===== src/rtl/if_fetch_ctrl.sv =====
// Instruction fetch sequencer: one outstanding req/gnt/rvalid transaction, PC tracking, response FIFO.
// Optional performance counters are enabled by defining IF_FETCH_CTRL_PERF_EN.
module if_fetch_ctrl #(
    parameter logic [31:0] BOOT_ADDR  = 32'h0000_0080,
    parameter int          FIFO_DEPTH = 2
) (
    input  logic        clk_i,
    input  logic        rst_i,
    input  logic        fetch_en_i,
    input  logic        branch_i,
    input  logic [31:0] branch_addr_i,
    output logic        instr_req_o,
    output logic [31:0] instr_addr_o,
    input  logic        instr_gnt_i,
    input  logic        instr_rvalid_i,
    input  logic [31:0] instr_rdata_i,
    input  logic        instr_err_i,
    output logic        capture_o,
    output logic        instr_valid_o,
    output logic [31:0] instr_rdata_o,
    output logic        instr_err_o,
    output logic [31:0] instr_pc_o,
    input  logic        instr_ready_i,
    output logic [1:0]  fsm_state_o
`ifdef IF_FETCH_CTRL_PERF_EN
    ,
    output logic [31:0] perf_fetch_o,
    output logic [15:0] perf_discard_o
`endif
);

    localparam logic [31:0] BOOT_WORD = {BOOT_ADDR[31:2], 2'b00};
    localparam int PTR_W = $clog2(FIFO_DEPTH);
    localparam int CNT_W = $clog2(FIFO_DEPTH + 1);
    localparam logic [PTR_W-1:0] LAST_PTR = PTR_W'(FIFO_DEPTH - 1);
    localparam logic [CNT_W:0]   DEPTH_C  = (CNT_W + 1)'(FIFO_DEPTH);

    typedef enum logic [1:0] {
        S_IDLE = 2'd0,
        S_REQ  = 2'd1,
        S_WAIT = 2'd2,
        S_HALT = 2'd3
    } state_t;

    state_t            state_q, state_d;
    logic [31:0]       fetch_pc_q;
    logic [31:0]       addr_q;
    logic              discard_q;
    logic [31:0]       branch_tgt;
    logic [31:0]       issue_addr;
    logic              rsp_done;
    logic              keep;
    logic              drop;
    logic              pop;
    logic              can_issue;
    logic              issue;
    logic [CNT_W-1:0]  count_q;
    logic [CNT_W-1:0]  count_base;
    logic [CNT_W:0]    occupancy;
    logic [PTR_W-1:0]  wr_ptr_q, rd_ptr_q;
    logic [31:0]       mem_data_q [FIFO_DEPTH];
    logic              mem_err_q  [FIFO_DEPTH];
    logic [31:0]       mem_pc_q   [FIFO_DEPTH];

    function automatic logic [PTR_W-1:0] ptr_inc(input logic [PTR_W-1:0] p);
        return (p == LAST_PTR) ? '0 : p + 1'b1;
    endfunction

    // Handshakes: a request transfers when instr_req_o & instr_gnt_i; a response is the single
    // rvalid cycle that follows; the FIFO head transfers when instr_valid_o & instr_ready_i.
    assign branch_tgt = {branch_addr_i[31:2], 2'b00};
    assign rsp_done   = (state_q == S_WAIT) && instr_rvalid_i;
    assign keep       = rsp_done && !discard_q && !branch_i;
    assign drop       = rsp_done && !keep;
    assign capture_o  = keep;
    assign pop        = instr_valid_o && instr_ready_i && !branch_i;

    // Space for the outstanding word is reserved at issue; a branch empties the buffer this cycle.
    assign count_base = branch_i ? '0 : count_q;
    assign occupancy  = {1'b0, count_base} + {{CNT_W{1'b0}}, keep};
    assign can_issue  = fetch_en_i && (occupancy < DEPTH_C);
    assign issue_addr = branch_i ? branch_tgt : fetch_pc_q;

    always_comb begin
        state_d = state_q;
        case (state_q)
            S_IDLE: begin
                if (can_issue) state_d = S_REQ;
            end
            S_REQ: begin
                if (instr_gnt_i) state_d = S_WAIT;
            end
            S_WAIT: begin
                if (rsp_done) begin
                    if (keep && instr_err_i) state_d = S_HALT;
                    else if (can_issue)      state_d = S_REQ;
                    else                     state_d = S_IDLE;
                end
            end
            S_HALT: begin
                if (branch_i) state_d = can_issue ? S_REQ : S_IDLE;
            end
            default: state_d = S_IDLE;
        endcase
    end

    assign issue = (state_d == S_REQ) && (state_q != S_REQ);

    always_ff @(posedge clk_i) begin
        if (rst_i) state_q <= S_IDLE;
        else       state_q <= state_d;
    end

    // fetch_pc_q always holds the next address to request; addr_q holds the one in flight.
    always_ff @(posedge clk_i) begin
        if (rst_i) begin
            fetch_pc_q <= BOOT_WORD;
            addr_q     <= BOOT_WORD;
            discard_q  <= 1'b0;
        end else begin
            if (issue) begin
                addr_q     <= issue_addr;
                fetch_pc_q <= issue_addr + 32'd4;
            end else if (branch_i) begin
                fetch_pc_q <= branch_tgt;
            end
            if (rsp_done)
                discard_q <= 1'b0;
            else if (branch_i && (state_q == S_REQ || state_q == S_WAIT))
                discard_q <= 1'b1;
        end
    end

    always_ff @(posedge clk_i) begin
        if (rst_i) begin
            wr_ptr_q <= '0;
            rd_ptr_q <= '0;
            count_q  <= '0;
            for (int i = 0; i < FIFO_DEPTH; i++) begin
                mem_data_q[i] <= 32'd0;
                mem_err_q[i]  <= 1'b0;
                mem_pc_q[i]   <= BOOT_WORD;
            end
        end else if (branch_i) begin
            rd_ptr_q <= wr_ptr_q;
            count_q  <= '0;
        end else begin
            if (keep) begin
                mem_data_q[wr_ptr_q] <= instr_rdata_i;
                mem_err_q[wr_ptr_q]  <= instr_err_i;
                mem_pc_q[wr_ptr_q]   <= addr_q;
                wr_ptr_q             <= ptr_inc(wr_ptr_q);
            end
            if (pop) rd_ptr_q <= ptr_inc(rd_ptr_q);
            count_q <= count_q + CNT_W'(keep) - CNT_W'(pop);
        end
    end

    assign instr_req_o   = (state_q == S_REQ);
    assign instr_addr_o  = addr_q;
    assign instr_valid_o = (count_q != '0);
    assign instr_rdata_o = mem_data_q[rd_ptr_q];
    assign instr_err_o   = mem_err_q[rd_ptr_q];
    assign instr_pc_o    = mem_pc_q[rd_ptr_q];
    assign fsm_state_o   = state_q;

`ifdef IF_FETCH_CTRL_PERF_EN
    always_ff @(posedge clk_i) begin
        if (rst_i) begin
            perf_fetch_o   <= 32'd0;
            perf_discard_o <= 16'd0;
        end else begin
            if (keep) perf_fetch_o   <= perf_fetch_o + 32'd1;
            if (drop) perf_discard_o <= perf_discard_o + 16'd1;
        end
    end
`endif

endmodule


===== config.mk =====
export PLATFORM = asap7
export DESIGN_NAME = if_fetch_ctrl
export DESIGN_NICKNAME = d
export VERILOG_FILES = /design/src/rtl/if_fetch_ctrl.sv
export SDC_FILE = /design/constraint.sdc
export NUM_CORES = 1
export LEC_CHECK = 0
export BUFFER_PORTS_ARGS = -buffer_cell BUFx4_ASAP7_75t_R
export CAP_MARGIN = 30
export CORE_UTILIZATION = 47
export CORNER = TC
export CTS_CLUSTER_SIZE = 8
export DETAILED_ROUTE_END_ITERATION = 10
export PLACE_DENSITY = 0.72
export SLEW_MARGIN = 20
export SYNTH_ARGS = -nofsm -noshare
export SYNTH_HDL_FRONTEND = slang
export SYNTH_SLANG_ARGS = --single-unit

===== constraint.sdc =====
# times in ps, capacitances in fF
create_clock -name clk_i -period 300 [get_ports clk_i]
set_clock_uncertainty 10 [all_clocks]
set_input_delay 30 -clock clk_i [delete_from_list [all_inputs] [get_ports clk_i]]
set_output_delay 30 -clock clk_i [all_outputs]
set_load 3 [all_outputs]

===== asap7_excerpts/config.mk =====
# Excerpt of asap7/config.mk
# The design's config.mk overrides what is set with ?=.
export DONT_USE_CELLS          = *x1p*_ASAP7* *xp*_ASAP7*
export DONT_USE_CELLS          += SDF* ICG*
export PLACE_DENSITY ?= 0.60
export MIN_ROUTING_LAYER       ?= M2
export MIN_CLK_ROUTING_LAYER   ?= M4
export MAX_ROUTING_LAYER       ?= M7

===== asap7_excerpts/tech.lef =====
# Excerpt of asap7/lef/asap7_tech_1x_201209.lef
LAYER M2
  TYPE ROUTING ;
  DIRECTION HORIZONTAL ;
  WIDTH 0.018 ;
  PITCH 0.045 0.036 ;
END M2
LAYER M3
  TYPE ROUTING ;
  DIRECTION VERTICAL ;
  PITCH 0.036 ;
  WIDTH 0.018 ;
END M3
LAYER M4
  TYPE ROUTING ;
  DIRECTION HORIZONTAL ;
  PITCH 0.048 ;
  WIDTH 0.024 ;
END M4
LAYER M5
  TYPE ROUTING ;
  DIRECTION VERTICAL ;
  PITCH 0.048 ;
  WIDTH 0.024 ;
END M5
LAYER M6
  TYPE ROUTING ;
  DIRECTION HORIZONTAL ;
  PITCH 0.064 ;
  WIDTH 0.032 ;
END M6
LAYER M7
  TYPE ROUTING ;
  DIRECTION VERTICAL ;
  PITCH 0.064 ;
  WIDTH 0.032 ;
  TYPE ROUTING ;
  DIRECTION VERTICAL ;
END M7
# Excerpt of asap7/lef/asap7sc7p5t_28_R_1x_220121a.lef
SITE asap7sc7p5t
  CLASS CORE ;
  SIZE 0.054 BY 0.270 ;
END asap7sc7p5t

===== asap7_excerpts/setRC.tcl =====
# Excerpt of asap7/setRC.tcl
# kohm/um and fF/um, for estimates until the routed wires are extracted.
set_layer_rc -layer M2 -resistance 4.62311E-02 -capacitance 1.84542E-01
set_layer_rc -layer M3 -resistance 3.63251E-02 -capacitance 1.53955E-01
set_layer_rc -layer M4 -resistance 2.03083E-02 -capacitance 1.89434E-01
set_layer_rc -layer M5 -resistance 1.93005E-02 -capacitance 1.71593E-01
set_layer_rc -layer M6 -resistance 1.18619E-02 -capacitance 1.76146E-01
set_layer_rc -layer M7 -resistance 1.25311E-02 -capacitance 1.47030E-01
set_wire_rc -signal -resistance 3.23151E-02 -capacitance 1.73323E-01
set_wire_rc -clock -resistance 5.13971E-02 -capacitance 1.44549E-01

===== asap7_excerpts/cells.lib =====
/* An excerpt, not the whole library; the values are those that the flow read. Cells: for some kinds
   of gate, the type with the most instances after synthesis of the first run. It also covers part
   of the worst setup path after synthesis of the first run. Some of that path's arcs have their
   delay table, with only the index points near the path's slews and loads. The other tables are
   samples, cut to their first index points. All files have the units and conditions of the first.
   Other cells, attributes and tables are omitted. */
/* asap7/lib/NLDM/asap7sc7p5t_AO_RVT_TT_nldm_211120.lib.gz */
library (asap7sc7p5t_AO_RVT_TT_nldm_211120) {
  delay_model : table_lookup;
  capacitive_load_unit (1,ff);
  leakage_power_unit : "1pW";
  time_unit : "1ps";
  voltage_unit : "1V";
  nom_temperature : 25;
  nom_voltage : 0.7;
  operating_conditions (PVT_0P7V_25C) {
    process : 1;
    temperature : 25;
    voltage : 0.7;
  }
  lu_table_template (delay_template_7x7_x1) {
    variable_1 : input_net_transition;
    variable_2 : total_output_net_capacitance;
  }
  cell (AO21x2_ASAP7_75t_R) {
    area : 0.10206;
    pin (Y) {
      direction : output;
      function : "(A1 * A2) + (B)";
      timing () {
        related_pin : "A2";
        timing_sense : positive_unate;
        timing_type : combinational;
        cell_rise (delay_template_7x7_x1) {
          index_1 ("20, 40");
          index_2 ("1.44, 2.88");
          values ( \
            "24.8748, 28.5894", \
            "30.2295, 33.9394" \
          );
        }
      }
    }
    pin (A1) {
      direction : input;
      capacitance : 0.556339;
      rise_capacitance : 0.556339;
      fall_capacitance : 0.548766;
    }
    pin (A2) {
      direction : input;
      capacitance : 0.5718;
      rise_capacitance : 0.5718;
      fall_capacitance : 0.571398;
    }
    pin (B) {
      direction : input;
      capacitance : 0.572446;
      rise_capacitance : 0.565206;
      fall_capacitance : 0.572446;
    }
  }
}
/* asap7/lib/NLDM/asap7sc7p5t_INVBUF_RVT_TT_nldm_220122.lib.gz */
library (asap7sc7p5t_INVBUF_RVT_TT_nldm_211120) {
  lu_table_template (delay_template_7x7_x1) {
    variable_1 : input_net_transition;
    variable_2 : total_output_net_capacitance;
  }
  cell (BUFx6f_ASAP7_75t_R) {
    area : 0.1458;
    pin (Y) {
      direction : output;
      function : "A";
      timing () {
        related_pin : "A";
        timing_sense : positive_unate;
        timing_type : combinational;
        cell_rise (delay_template_7x7_x1) {
          index_1 ("5, 10, 20, 40");
          index_2 ("2.88, 5.76, 11.52");
          values ( \
            "14.6889, 17.1104, 21.3629", \
            "16.4199, 18.8364, 23.095", \
            "19.7255, 22.1322, 26.3731", \
            "24.7103, 27.1907, 31.4782" \
          );
        }
      }
    }
    pin (A) {
      direction : input;
      capacitance : 1.20287;
      rise_capacitance : 1.20169;
      fall_capacitance : 1.20287;
    }
  }
  cell (INVx1_ASAP7_75t_R) {
    area : 0.04374;
    leakage_power () {
      value : 51.1588;
    }
    pin (Y) {
      direction : output;
      function : "!A";
    }
    pin (A) {
      direction : input;
      capacitance : 0.619928;
      rise_capacitance : 0.619928;
      fall_capacitance : 0.619647;
    }
  }
  cell (INVx5_ASAP7_75t_R) {
    area : 0.10206;
    pin (Y) {
      direction : output;
      function : "!A";
      timing () {
        related_pin : "A";
        timing_sense : negative_unate;
        timing_type : combinational;
        cell_rise (delay_template_7x7_x1) {
          index_1 ("20, 40");
          index_2 ("2.88, 5.76, 11.52");
          values ( \
            "10.396, 13.6322, 18.6898", \
            "13.8627, 18.4145, 25.2708" \
          );
        }
      }
    }
    pin (A) {
      direction : input;
      capacitance : 2.90749;
      rise_capacitance : 2.90695;
      fall_capacitance : 2.90749;
    }
  }
}
/* asap7/lib/NLDM/asap7sc7p5t_OA_RVT_TT_nldm_211120.lib.gz */
library (asap7sc7p5t_OA_RVT_TT_nldm_211120) {
  lu_table_template (delay_template_7x7_x1) {
    variable_1 : input_net_transition;
    variable_2 : total_output_net_capacitance;
  }
  cell (OA211x2_ASAP7_75t_R) {
    area : 0.11664;
    pin (Y) {
      direction : output;
      function : "(A1 * B * C) + (A2 * B * C)";
      timing () {
        related_pin : "A2";
        timing_sense : positive_unate;
        timing_type : combinational;
        cell_rise (delay_template_7x7_x1) {
          index_1 ("10, 20, 40");
          index_2 ("1.44, 2.88");
          values ( \
            "26.9436, 31.0814", \
            "29.9906, 34.1595", \
            "35.6082, 39.7212" \
          );
        }
      }
    }
    pin (A1) {
      direction : input;
      capacitance : 0.488092;
      rise_capacitance : 0.483123;
      fall_capacitance : 0.488092;
    }
    pin (A2) {
      direction : input;
      capacitance : 0.516908;
      rise_capacitance : 0.516651;
      fall_capacitance : 0.516908;
    }
    pin (B) {
      direction : input;
      capacitance : 0.393812;
      rise_capacitance : 0.393812;
      fall_capacitance : 0.387549;
    }
    pin (C) {
      direction : input;
      capacitance : 0.404454;
      rise_capacitance : 0.404454;
      fall_capacitance : 0.395856;
    }
  }
}
/* asap7/lib/NLDM/asap7sc7p5t_SEQ_RVT_TT_nldm_220123.lib */
library (asap7sc7p5t_SEQ_RVT_TT_nldm_220123) {
  lu_table_template (delay_template_7x7) {
    variable_1 : input_net_transition;
    variable_2 : total_output_net_capacitance;
  }
  power_lut_template (passive_power_template_7x1) {
    variable_1 : input_transition_time;
  }
  cell (DFFHQNx1_ASAP7_75t_R) {
    area : 0.2916;
    leakage_power () {
      value : 229.737;
    }
    pin (QN) {
      direction : output;
      function : "IQN";
      timing () {
        related_pin : "CLK";
        timing_sense : non_unate;
        timing_type : rising_edge;
        cell_rise (delay_template_7x7) {
          index_1 ("5, 10");
          index_2 ("0.72, 1.44");
          values ( \
            "46.8856, 51.7585", \
            "48.6113, 53.4897" \
          );
        }
      }
    }
    pin (CLK) {
      direction : input;
      capacitance : 0.474736;
      rise_capacitance : 0.474467;
      fall_capacitance : 0.474736;
      internal_power () {
        when : "(!D * !QN)";
        fall_power (passive_power_template_7x1) {
          index_1 ("5, 10");
          values ( \
            "0.573837, 0.570405" \
          );
        }
      }
    }
    pin (D) {
      direction : input;
      capacitance : 0.558822;
      rise_capacitance : 0.558822;
      fall_capacitance : 0.555706;
    }
    ff (IQN,IQNN) {
      clocked_on : "CLK";
      next_state : "!D";
    }
  }
}
/* asap7/lib/NLDM/asap7sc7p5t_SIMPLE_RVT_TT_nldm_211120.lib.gz */
library (asap7sc7p5t_SIMPLE_RVT_TT_nldm_211120) {
  lu_table_template (delay_template_7x7_x1) {
    variable_1 : input_net_transition;
    variable_2 : total_output_net_capacitance;
  }
  cell (AND5x1_ASAP7_75t_R) {
    area : 0.11664;
    pin (Y) {
      direction : output;
      function : "(A * B * C * D * E)";
      timing () {
        related_pin : "A";
        timing_sense : positive_unate;
        timing_type : combinational;
        cell_rise (delay_template_7x7_x1) {
          index_1 ("10, 20");
          index_2 ("5.76, 11.52");
          values ( \
            "56.1739, 79.6921", \
            "58.4816, 82.0331" \
          );
        }
      }
    }
    pin (A) {
      direction : input;
      capacitance : 0.515454;
      rise_capacitance : 0.513543;
      fall_capacitance : 0.515454;
    }
    pin (B) {
      direction : input;
      capacitance : 0.467662;
      rise_capacitance : 0.467662;
      fall_capacitance : 0.45698;
    }
    pin (C) {
      direction : input;
      capacitance : 0.466734;
      rise_capacitance : 0.466734;
      fall_capacitance : 0.454886;
    }
    pin (D) {
      direction : input;
      capacitance : 0.468173;
      rise_capacitance : 0.468173;
      fall_capacitance : 0.455267;
    }
    pin (E) {
      direction : input;
      capacitance : 0.505024;
      rise_capacitance : 0.505024;
      fall_capacitance : 0.491115;
    }
  }
  cell (NAND2x1_ASAP7_75t_R) {
    area : 0.08748;
    leakage_power () {
      value : 91.2355;
    }
    pin (Y) {
      direction : output;
      function : "(!A) + (!B)";
    }
    pin (A) {
      direction : input;
      capacitance : 0.990183;
      rise_capacitance : 0.990183;
      fall_capacitance : 0.953971;
    }
    pin (B) {
      direction : input;
      capacitance : 0.990331;
      rise_capacitance : 0.988843;
      fall_capacitance : 0.990331;
    }
  }
}

* The excerpt's cells in the synthesized netlist of the first run *
cells by type
  cell type                      number  area of all instances (µm²)
  DFFHQNx1                       202     58.903
  INVx1                          158     6.911
  NAND2x1                        121     10.585
  OA211x2                        37      4.316
  AND5x1                         8       0.933
  BUFx6f                         7       1.021
  AO21x2                         2       0.204
  INVx5                          1       0.102
  types not in the excerpt (31)  569     58.276
  all cells                      1105    141.251

* Slew, load and delay along the worst setup path after synthesis of the first run *
Ideal clock, no wire load.

launch
  path type = register -> register
  launch clock arrival = 0.0 ps

arc by arc
  cell type  pins       edge in and out  input slew (ps)  output load (fF)  cell delay (ps)
  DFFHQNx1   CLK to QN  rise to rise     0.0              1.20              48.4
  BUFx6f     A to Y     rise to rise     22.5             5.56              22.6
  NAND2x2    A to Y     rise to fall     12.7             1.14              8.8
  OR4x2      D to Y     fall to fall     7.8              6.69              60.1
  INVx5      A to Y     fall to rise     35.7             8.12              20.0
  AO21x2     A2 to Y    rise to rise     23.2             2.64              28.8
  OA21x2     A2 to Y    rise to rise     17.2             1.83              25.2
  BUFx6f     A to Y     rise to rise     14.3             8.14              22.0
  AND5x1     A to Y     rise to rise     16.3             0.52              36.2
  OA211x2    A2 to Y    rise to rise     15.3             0.56              26.0

end of the path
  arrival time = 298.1 ps
  data required time = 269.9 ps
  setup slack = -28.2 ps

==> results of run 1 <==
path summary, 6_finish.rpt:
check / from / endpoint / cells past startpoint
worst max-delay path: flip-flop / instr_pc_o[8] / 5
worst min-delay path: instr_rdata_i[20] / mem_data_q[0][20]$_SDFFCE_PN0P_ / 5
worst max register to register: fsm_state_o[0]$_SDFF_PP0_ / fetch_pc_q[26]$_SDFF_PP0_ / 9
worst min register to register: instr_addr_o[13]$_SDFFE_PP0P_ / mem_pc_q[0][13]$_SDFFCE_PN0P_ / 1
placed cells by master, fill, tap and decap left out, drive strengths merged:
master / n
AND2: 24
AND3: 81
AND4: 13
AND5: 8
AO21: 101
AO211: 2
AO22: 35
AO221: 2
AO31: 1
AO32: 2
AOI21: 7
AOI211: 1
AOI22: 3
AOI221: 2
BUF: 551
DFFHQN: 202
INV: 159
NAND2: 122
NAND3: 7
NOR2: 23
NOR3: 1
OA21: 94
OA211: 38
OA31: 10
OAI21: 15
OAI22: 31
OR2: 12
OR3: 17
OR4: 5
OR5: 4
XNOR2: 6
flip-flops by register name, indices dropped and copies added, names as in the netlist, named ones only:
signal	flops
fsm_state_o	2
mem_err_q	2
fetch_pc_q	32
mem_data_q	64
instr_addr_o	32
mem_pc_q	64
wr_ptr_q	1
rd_ptr_q	1
count_q	2
discard_q	1
per-stage QoR:
step | area, µm² | util | TNS, ps
floorplan | 141.9 | - | -626.1
global placement | 166.6 | 0.5667 | -1655
detailed placement | 166.6 | 0.5667 | -1864
CTS | 193.8 | 0.6592 | -3740
global route | 203.1 | 0.6911 | -6367
finish | 203.1 | 0.6911 | -4941
repair_timing:
item                                    in CTS  in global routing
setup buffers                               26                 22
endpoints found under the setup margin     193                257
cloned                                      23                 17
resized for setup                          106                121
hold buffers                               146                 16
pin swaps                                   88                 57
endpoints found under the hold margin      102                 24
cell type report:
cell class,count,share of cell area
clock buffer,43,0.03072
inverter,159,0.03481
timing repair buffer,508,0.2691
tap,126,0.01809
sequential,202,0.2902
multi-input combinational,667,0.3571
cell families (layout without fill, tap and decap cells):
group	Yosys count	in the layout
compound gates	343	344
xor+xnor	6	6
flops	202	202
simple gates	316	317
buf+inv	238	710
per-layer routing:
layer	vias up	share of wire
M7	-	0
M3	811	0.51
M1	4668	-
M6	0	0
M2	6537	0.36
M5	0	0.027
M4	129	0.11
where the power goes:
group,leakage [nW],switching (mW),internal [mW]
combinational,180,0.168,0.201
sequential,44.7,0.0208,0.838
clock,8.17,0.283,0.384
total,233,0.472,1.42
critical path, cell delays in order (launching register included):
cell	delay [ps]
DFFHQNx3	74
BUFx6f	29
BUFx16f	26
NAND2x1	17
OA21x2	23
BUFx4	26
==> results.ini, run 1 <==
[detailed_routing]
m4WireLength_um = 428
wl_per_cell_um = 2.286
vias = 12145
viasPerCell = 7.123
ant_nets = 0
route.m3.wl_um = 1977
first_iter_violations = 263
route.detailed.drc = 0
wl_m2_um = 1387
firstDrtPassIters = 4
drt-total-wl_um = 3897

[place]
gp_congestion = 0.5231
dp_hpwl_um = 2192
numPortBuffers = 171
dpl.cell_count = 1418
preCtsSetupSlack_ps = -33.15

[synth]
synth-seq-cells = 202
yosysMostFrequentCell = DFFHQNx1
synthTopCellsByArea = DFFHQNx1 42%, NAND2x1 7.5%, OA21x2 6.8%, AO21x1 6.1%, AND3x1 5.0%
synth_flop_cell = DFFHQNx1
async_flop_share = 0
yosys.cell_types.count = 39
syn-num-nets = 1177
synth_common_cells = 202 x DFFHQNx1, 158 x INVx1, 121 x NAND2x1, 99 x AO21x1, 94 x OA21x2
synth_top_area_frac = 0.4170
synth_compound_area_frac = 0.2753
synthXorXnorAreaFrac = 0.006813
ys_seq_area_frac = 0.4170
synth_area_um2 = 141.3
yosys.area_share.simple = 0.2047
yosysTopAreaCell = DFFHQNx1
synth_comb_area_leader = compound AO/OA/AOI/OAI gates
synthAdderAreaFrac = 0
syn-instance-count = 1105
yosys_warnings = 1
syn-mean-instance-area_um2 = 0.1278

[grt]
grtUsagem3 = 0.2449
grt_max_degree = 52
grt-ovfl-total = 0
grt_busiest_layer = M2
grtUsagem2 = 0.2697
use_m4 = 0.02471
grt_pass1_vias = 10844
grt.total_usage = 0.1159
grt_pass1_wl_um = 5583

[floorplan]
core_area_um2 = 293.9
rows = 63
pin_count = 174
die_x_um = 19.34
initial_core_util = 0.4806
die_area_um2 = 373.8
die_h_um = 19.34

[final_layout]
layout-drive-gt1-share = 0.5054
fin_nets = 1639
antennaDiodeCount = 0
instances_no_fill = 1705
nFillCells = 1338
seq_area_um2 = 58.95
area_delta_synth_final_pct = 43.82
multi_input_area_um2 = 72.55

[clock_tree]
clk_latency_ps = 98
cts_buffer_depth = 3
numCtsBuffers = 29
clk_pin_slew_ps = 14
htreeDepth = 1
cts-root-buf = BUFx4
cts_tree = done
cts_sinks = 202

[worst_setup_path]
worstPathArrival_ps = 304
criticalPathCategory = flip-flop to output pin
endpoint_kind = output pin
critPathLaunchType = flip-flop
r2r_setup_slack_ps = -35
required_ps = 260
path_max_fanout = 22

[power]
power_mw = 1.894
power.leakage_nw = 232.7
ir_drop_mv = 3.991
powerDensity_mw_per_mm2 = 9324

[run_status]
violations = setup timing
status = finished, violations left

[timing]
setup_slack_ps = -43.71
finalHoldViolations = 0
tightest_slew_ps = 90.63
final_max_slew_viol_count = 0
hold-worst-slack_ps = 3.180
setup_viol = 234
min_period_ps = 343.7
max_freq_mhz = 2909
period_share = 1.146
grt_setup_unrepaired = true
relSlewSlack = 0.7168

[min_path]
hp-class = input port to flip-flop

[flow_run]
maxCapViolations = 0

(Power assumes the default switching activity.)
==> run 2, diff against run 1 <==
--- a/config.mk
+++ b/config.mk
@@ -12,6 +12,7 @@
 export CTS_CLUSTER_SIZE = 8
 export DETAILED_ROUTE_END_ITERATION = 10
 export PLACE_DENSITY = 0.72
+export SKIP_LAST_GASP = 1
 export SLEW_MARGIN = 20
 export SYNTH_ARGS = -nofsm -noshare
 export SYNTH_HDL_FRONTEND = slang
==> run 2 against run 1 <==
- critical endpoint is now instr_rdata_o[1]
- global-route usage barely moved
- the flow still finishes with violations (setup timing)
- sequential share of layout area grew 0.090 points
- highest routed layer unchanged
- combinational power barely moved
- largest power group unchanged
- largest cell class unchanged
- critical path type unchanged
==> results.ini, run 2 (synthesis gave the netlist of run 1 again) <==
[worst_setup_path]
worst_r2r_path_depth = 9
cp_slowest_cell = DFFHQNx3
rr_startpoint = fsm_state_o[0]$_SDFF_PP0_
required_ps = 260
worstPathArrival_ps = 304
critPathLaunchType = flip-flop
crit_chain = BUFx6f > BUFx16f > NAND2x2 > OA21x2 > BUFx4
endpoint_kind = output pin
r2r_setup_slack_ps = -34
path_max_fanout = 11
crit_end = instr_rdata_o[1]
r2r-end = fetch_pc_q[26]$_SDFF_PP0_
max_stage_delay_ps = 73
criticalPathCategory = flip-flop to output pin

[detailed_routing]
ant_nets = 0
route.detailed.drc = 0
vias = 12197
viasPerCell = 7.149
firstDrtPassIters = 3
drt-total-wl_um = 3882
wl_per_cell_um = 2.275
first_iter_violations = 264

[min_path]
hp-class = input port to flip-flop
hold_path_depth = 6

[power]
seq_power_share = 0.453
p_int_mw = 1.421
powerDensity_mw_per_mm2 = 9349
power_mw = 1.893
p_sw_uw = 472.0
power.leakage_nw = 231.0
switching_share = 0.2493
clkPwrFrac = 0.353
power_frac_comb = 0.194
ir_drop_mv = 4.021

[grt]
grt_pass1_vias = 10796
grt_max_degree = 52
grt.total_usage = 0.1156
grt_pass1_wl_um = 5575
grt-ovfl-total = 0

[clock_tree]
cts_buffer_depth = 3
cts_sinks = 202
clk_latency_ps = 99
htreeDepth = 1
numCtsBuffers = 29
clk_pin_slew_ps = 15
cts_tree = done
cts-root-buf = BUFx4

[final_layout]
instances_no_fill = 1706
final_area_um2 = 202.5
fin_util = 0.6890
final_cell_mix = 200 x DFFHQNx1, 173 x BUFx2, 171 x BUFx4
biggestRegsByFlops = mem_data_q (64), mem_pc_q (64)
layout-drive-gt1-share = 0.5038
antennaDiodeCount = 0
final_common_cell = DFFHQNx1
fin_nets = 1640
nFillCells = 1326
area_delta_synth_final_pct = 43.37

[timing]
tightest_slew_ps = 77.39
period_share = 1.145
hold-worst-slack_ps = 2.955
min_period_ps = 343.6
max_freq_mhz = 2910
relSlewSlack = 0.7582
setup_slack_ps = -43.60
finalHoldViolations = 0
setup_viol = 234
final_max_slew_viol_count = 0
grt_setup_unrepaired = true

[place]
dpl.cell_count = 1418
place_area_um2 = 166.6
numPortBuffers = 171
dp_hpwl_um = 2192
gp_congestion = 0.5231

[floorplan]
rows = 63
pin_count = 174
die_x_um = 19.34
die_h_um = 19.34
core_area_um2 = 293.9
initial_core_util = 0.4806
die_area_um2 = 373.8

[run_status]
violations = setup timing
status = finished, violations left

[flow_run]
maxCapViolations = 0

[run 2: changes by cell type in the layout (fill, tap and decap cells not counted)]
cell / before / now
BUFx10: 3 / 2
BUFx12f: 22 / 21
BUFx2: 175 / 173
BUFx3: 79 / 82
BUFx4: 162 / 171
BUFx4f: 3 / 5
BUFx6f: 73 / 62
BUFx8: 27 / 29
NAND2x1: 88 / 91
NAND2x2: 34 / 31
[run 2: power by group through the flow]
stage          registers (mW)  clock network (mW)  logic, mW
6_report                0.858               0.669      0.366
5_1_grt                 0.859               0.698      0.380
4_1_cts                 0.858               0.669      0.341
3_5_place_dp            0.881                   0      0.279
3_3_place_gp            0.881                   0      0.278
2_1_floorplan           0.878                   0      0.178
[run 2: final cells by class]
type / instances / area [µm²] / area share
Inverter: 159 / 7.071 / 0.03492
Multi-Input combinational cell: 667 / 72.38 / 0.3574
Timing Repair Buffer: 509 / 54.21 / 0.2677
Tap cell: 126 / 3.674 / 0.01814
Sequential cell: 202 / 58.95 / 0.2911
Clock buffer: 43 / 6.240 / 0.03081
[run 2: critical path, delay by kind of cell (launching register included)]
family	cells	cell delay [ps]
compound gates	1	23
buf+inv	3	79
flops	1	73
simple gates	1	19
[run 2: worst min path at each step]
stage | startpoint | endpoint | slack, ps
3_5_place_dp | instr_addr_o[31]$_SDFFE_PP0P_ | mem_pc_q[0][31]$_SDFFCE_PN0P_ | 42
3_3_place_gp | instr_addr_o[13]$_SDFFE_PP0P_ | mem_pc_q[0][13]$_SDFFCE_PN0P_ | 42
6_report | branch_i | count_q[0]$_SDFF_PP0_ | 3
4_1_cts | instr_rdata_i[7] | mem_data_q[0][7]$_SDFFCE_PN0P_ | 0.2
2_1_floorplan | instr_rdata_i[0] | mem_data_q[0][0]$_SDFFCE_PN0P_ | 27
5_1_grt | instr_rdata_i[11] | mem_data_q[0][11]$_SDFFCE_PN0P_ | 0.6
[run 2: metal layers]
layer / GRT usage / vias to the layer above / routed length [µm]
M7: 0 / - / 0
M6: 0 / 0 / 0
M5: 0.02162 / 0 / 107
M4: 0.02492 / 130 / 437
M3: 0.2423 / 826 / 1964
M2: 0.2711 / 6571 / 1373
M1: - / 4670 / -
[run 2: through the flow]
stage / worst slack (ps) / setup TNS [ps]
floorplan: -17.63 / -626.1
global placement: -32.40 / -1655
detailed placement: -33.15 / -1864
CTS: -36.32 / -3859
global route: -52.43 / -6384
finish: -43.60 / -5277
[run 2: repair_timing]
action | 4_1_cts | 5_1_grt
hold buffers | 146 | 14
gates cloned | 23 | 18
setup buffers | 26 | 24
gates resized for setup | 97 | 108
setup endpoints to repair | 193 | 257
pin swaps | 55 | 54
hold endpoints to repair | 102 | 21
==> run 3, diff against run 2 <==
--- a/config.mk
+++ b/config.mk
@@ -7,6 +7,7 @@
 export LEC_CHECK = 0
 export BUFFER_PORTS_ARGS = -buffer_cell BUFx4_ASAP7_75t_R
 export CAP_MARGIN = 30
+export CORE_MARGIN = 0.75
 export CORE_UTILIZATION = 47
 export CORNER = TC
 export CTS_CLUSTER_SIZE = 8
==> run 3 against run 2 <==
- the flow still finishes with violations (setup timing)
- wire length down 0.28%
- combinational power down 2%
- hold slack got worse by 0.47 ps
- critical path type unchanged
- largest cell class unchanged
- highest routed layer unchanged
==> results.ini, run 3 (synthesis gave the netlist of run 1 again) <==
[run_status]
status = finished, violations left
violations = setup timing

[worst_setup_path]
worst_r2r_path_depth = 10
rr_startpoint = fsm_state_o[0]$_SDFF_PP0_
worst-path-buf-inv = 3
crit_cells = 5
cp_slowest_cell = DFFHQNx3
crit_chain = BUFx6f > BUFx12f > NAND2x1 > OA21x2 > BUFx4
r2r_setup_slack_ps = -38
endpoint_kind = output pin
crit_end = instr_pc_o[12]
r2r-end = instr_addr_o[1]$_SDFFE_PP0P_
worstPathArrival_ps = 301
max_stage_delay_ps = 79
critPathLaunchType = flip-flop
crit_family = buffers and inverters
required_ps = 260
criticalPathCategory = flip-flop to output pin
path_max_fanout = 19

[detailed_routing]
highest_layer = M5
ant_nets = 0
firstDrtPassIters = 4
vias = 12124
m4WireLength_um = 373
wl_per_cell_um = 2.265
drt-total-wl_um = 3871
route.m3.wl_um = 1978
wl_m2_um = 1417
route.detailed.drc = 0
first_iter_violations = 228
viasPerCell = 7.094

[final_layout]
seq_area_um2 = 58.95
final_cell_mix = 200 x DFFHQNx1, 165 x BUFx2, 155 x INVx1
fin_nets = 1644
area_delta_synth_final_pct = 43.58
final_common_cell = DFFHQNx1
antennaDiodeCount = 0
nFillCells = 1386
biggestRegsByFlops = mem_data_q (64), mem_pc_q (64)
multi_input_area_um2 = 72.93
layout-drive-gt1-share = 0.5224

[timing]
finalHoldViolations = 0
setup_slack_ps = -41.31
grt_setup_unrepaired = true
hold-worst-slack_ps = 2.489
relSlewSlack = 0.6771
max_freq_mhz = 2930
min_period_ps = 341.3
tightest_slew_ps = 103.3
period_share = 1.138
final_max_slew_viol_count = 0
setup_viol = 254

[flow_run]
maxCapViolations = 0

[place]
preCtsSetupSlack_ps = -33.39
dp_hpwl_um = 2183
numPortBuffers = 171
gp_congestion = 0.5334

[floorplan]
core_area_um2 = 293.9
rows = 63
initial_core_util = 0.4806
die_x_um = 18.84
pin_count = 174
die_h_um = 18.84
die_area_um2 = 354.8

[clock_tree]
numCtsBuffers = 29
htreeDepth = 1
cts_tree = done
cts-root-buf = BUFx4
cts_buffer_depth = 3
clk_latency_ps = 99
cts_sinks = 202
clk_pin_slew_ps = 14

[power]
powerDensity_mw_per_mm2 = 9130
ir_drop_mv = 4.117
power.leakage_nw = 234.8
power_mw = 1.852

[grt]
grt_pass1_vias = 10904
grt-ovfl-total = 0
grt_pass1_wl_um = 5552
grt_max_degree = 38
grt.total_usage = 0.1188

[min_path]
hp-class = input port to flip-flop

[run 3: area by class of cell]
| class | instances | share of cell area |
|---|---|---|
| clock inverter | 1 | 0.0003595 |
| tap | 126 | 0.01812 |
| timing repair buffer | 513 | 0.2678 |
| inverter | 159 | 0.03501 |
| multi-input combinational | 667 | 0.3596 |
| sequential | 202 | 0.2907 |
| clock buffer | 41 | 0.02847 |
[run 3: report_power, final]
| group | switching [mW] | total [mW] | internal, mW | leakage, nW |
|---|---|---|---|---|
| Sequential | 0.0205 | 0.858 | 0.838 | 44.7 |
| Combinational | 0.164 | 0.360 | 0.196 | 182 |
| Clock | 0.282 | 0.634 | 0.352 | 7.53 |
| Total | 0.467 | 1.85 | 1.38 | 235 |
[run 3: what timing repair did]
item | in CTS | in global routing
gates cloned | 30 | 12
endpoints found under the hold margin | 106 | 21
resized for setup | 149 | 138
setup endpoints to repair | 191 | 260
setup buffers | 28 | 8
hold buffers | 139 | 14
pin swaps | 45 | 42
[run 3: worst min path at each step]
stage                                                  to                          start  depth (start not counted)
after floorplan            mem_data_q[0][0]$_SDFFCE_PN0P_               instr_rdata_i[0]                          1
after global placement      mem_pc_q[0][19]$_SDFFCE_PN0P_  instr_addr_o[19]$_SDFFE_PP0P_                          1
after detailed placement    mem_pc_q[0][28]$_SDFFCE_PN0P_  instr_addr_o[28]$_SDFFE_PP0P_                          1
after CTS                 mem_data_q[0][26]$_SDFFCE_PN0P_              instr_rdata_i[26]                          5
after global routing      mem_data_q[1][20]$_SDFFCE_PN0P_              instr_rdata_i[20]                          5
final                           fetch_pc_q[24]$_SDFF_PP0_              branch_addr_i[24]                          4
[run 3: stage by stage]
step	std cells	utilization	TNS, ps	cell area [µm²]
floorplan	1105	-	-626.1	141.9
global placement	1438	0.5702	-1873	167.6
detailed placement	1438	0.5702	-1981	167.6
CTS	1677	0.6658	-4565	195.7
global route	1709	0.6900	-6957	202.8
finish	1709	0.6900	-5336	202.8
[run 3: layer usage]
layer	up-vias	track usage
M2	6504	0.2817
M1	4677	-
M5	0	0.01978
M7	-	0
M4	141	0.02277
M6	0	0
M3	802	0.2500
[run 3: tightest hold or removal path, stage by stage]
cell and delay (ps):
BUFx4 23, AO21x1 22, OA31x2 25, OA21x2 23
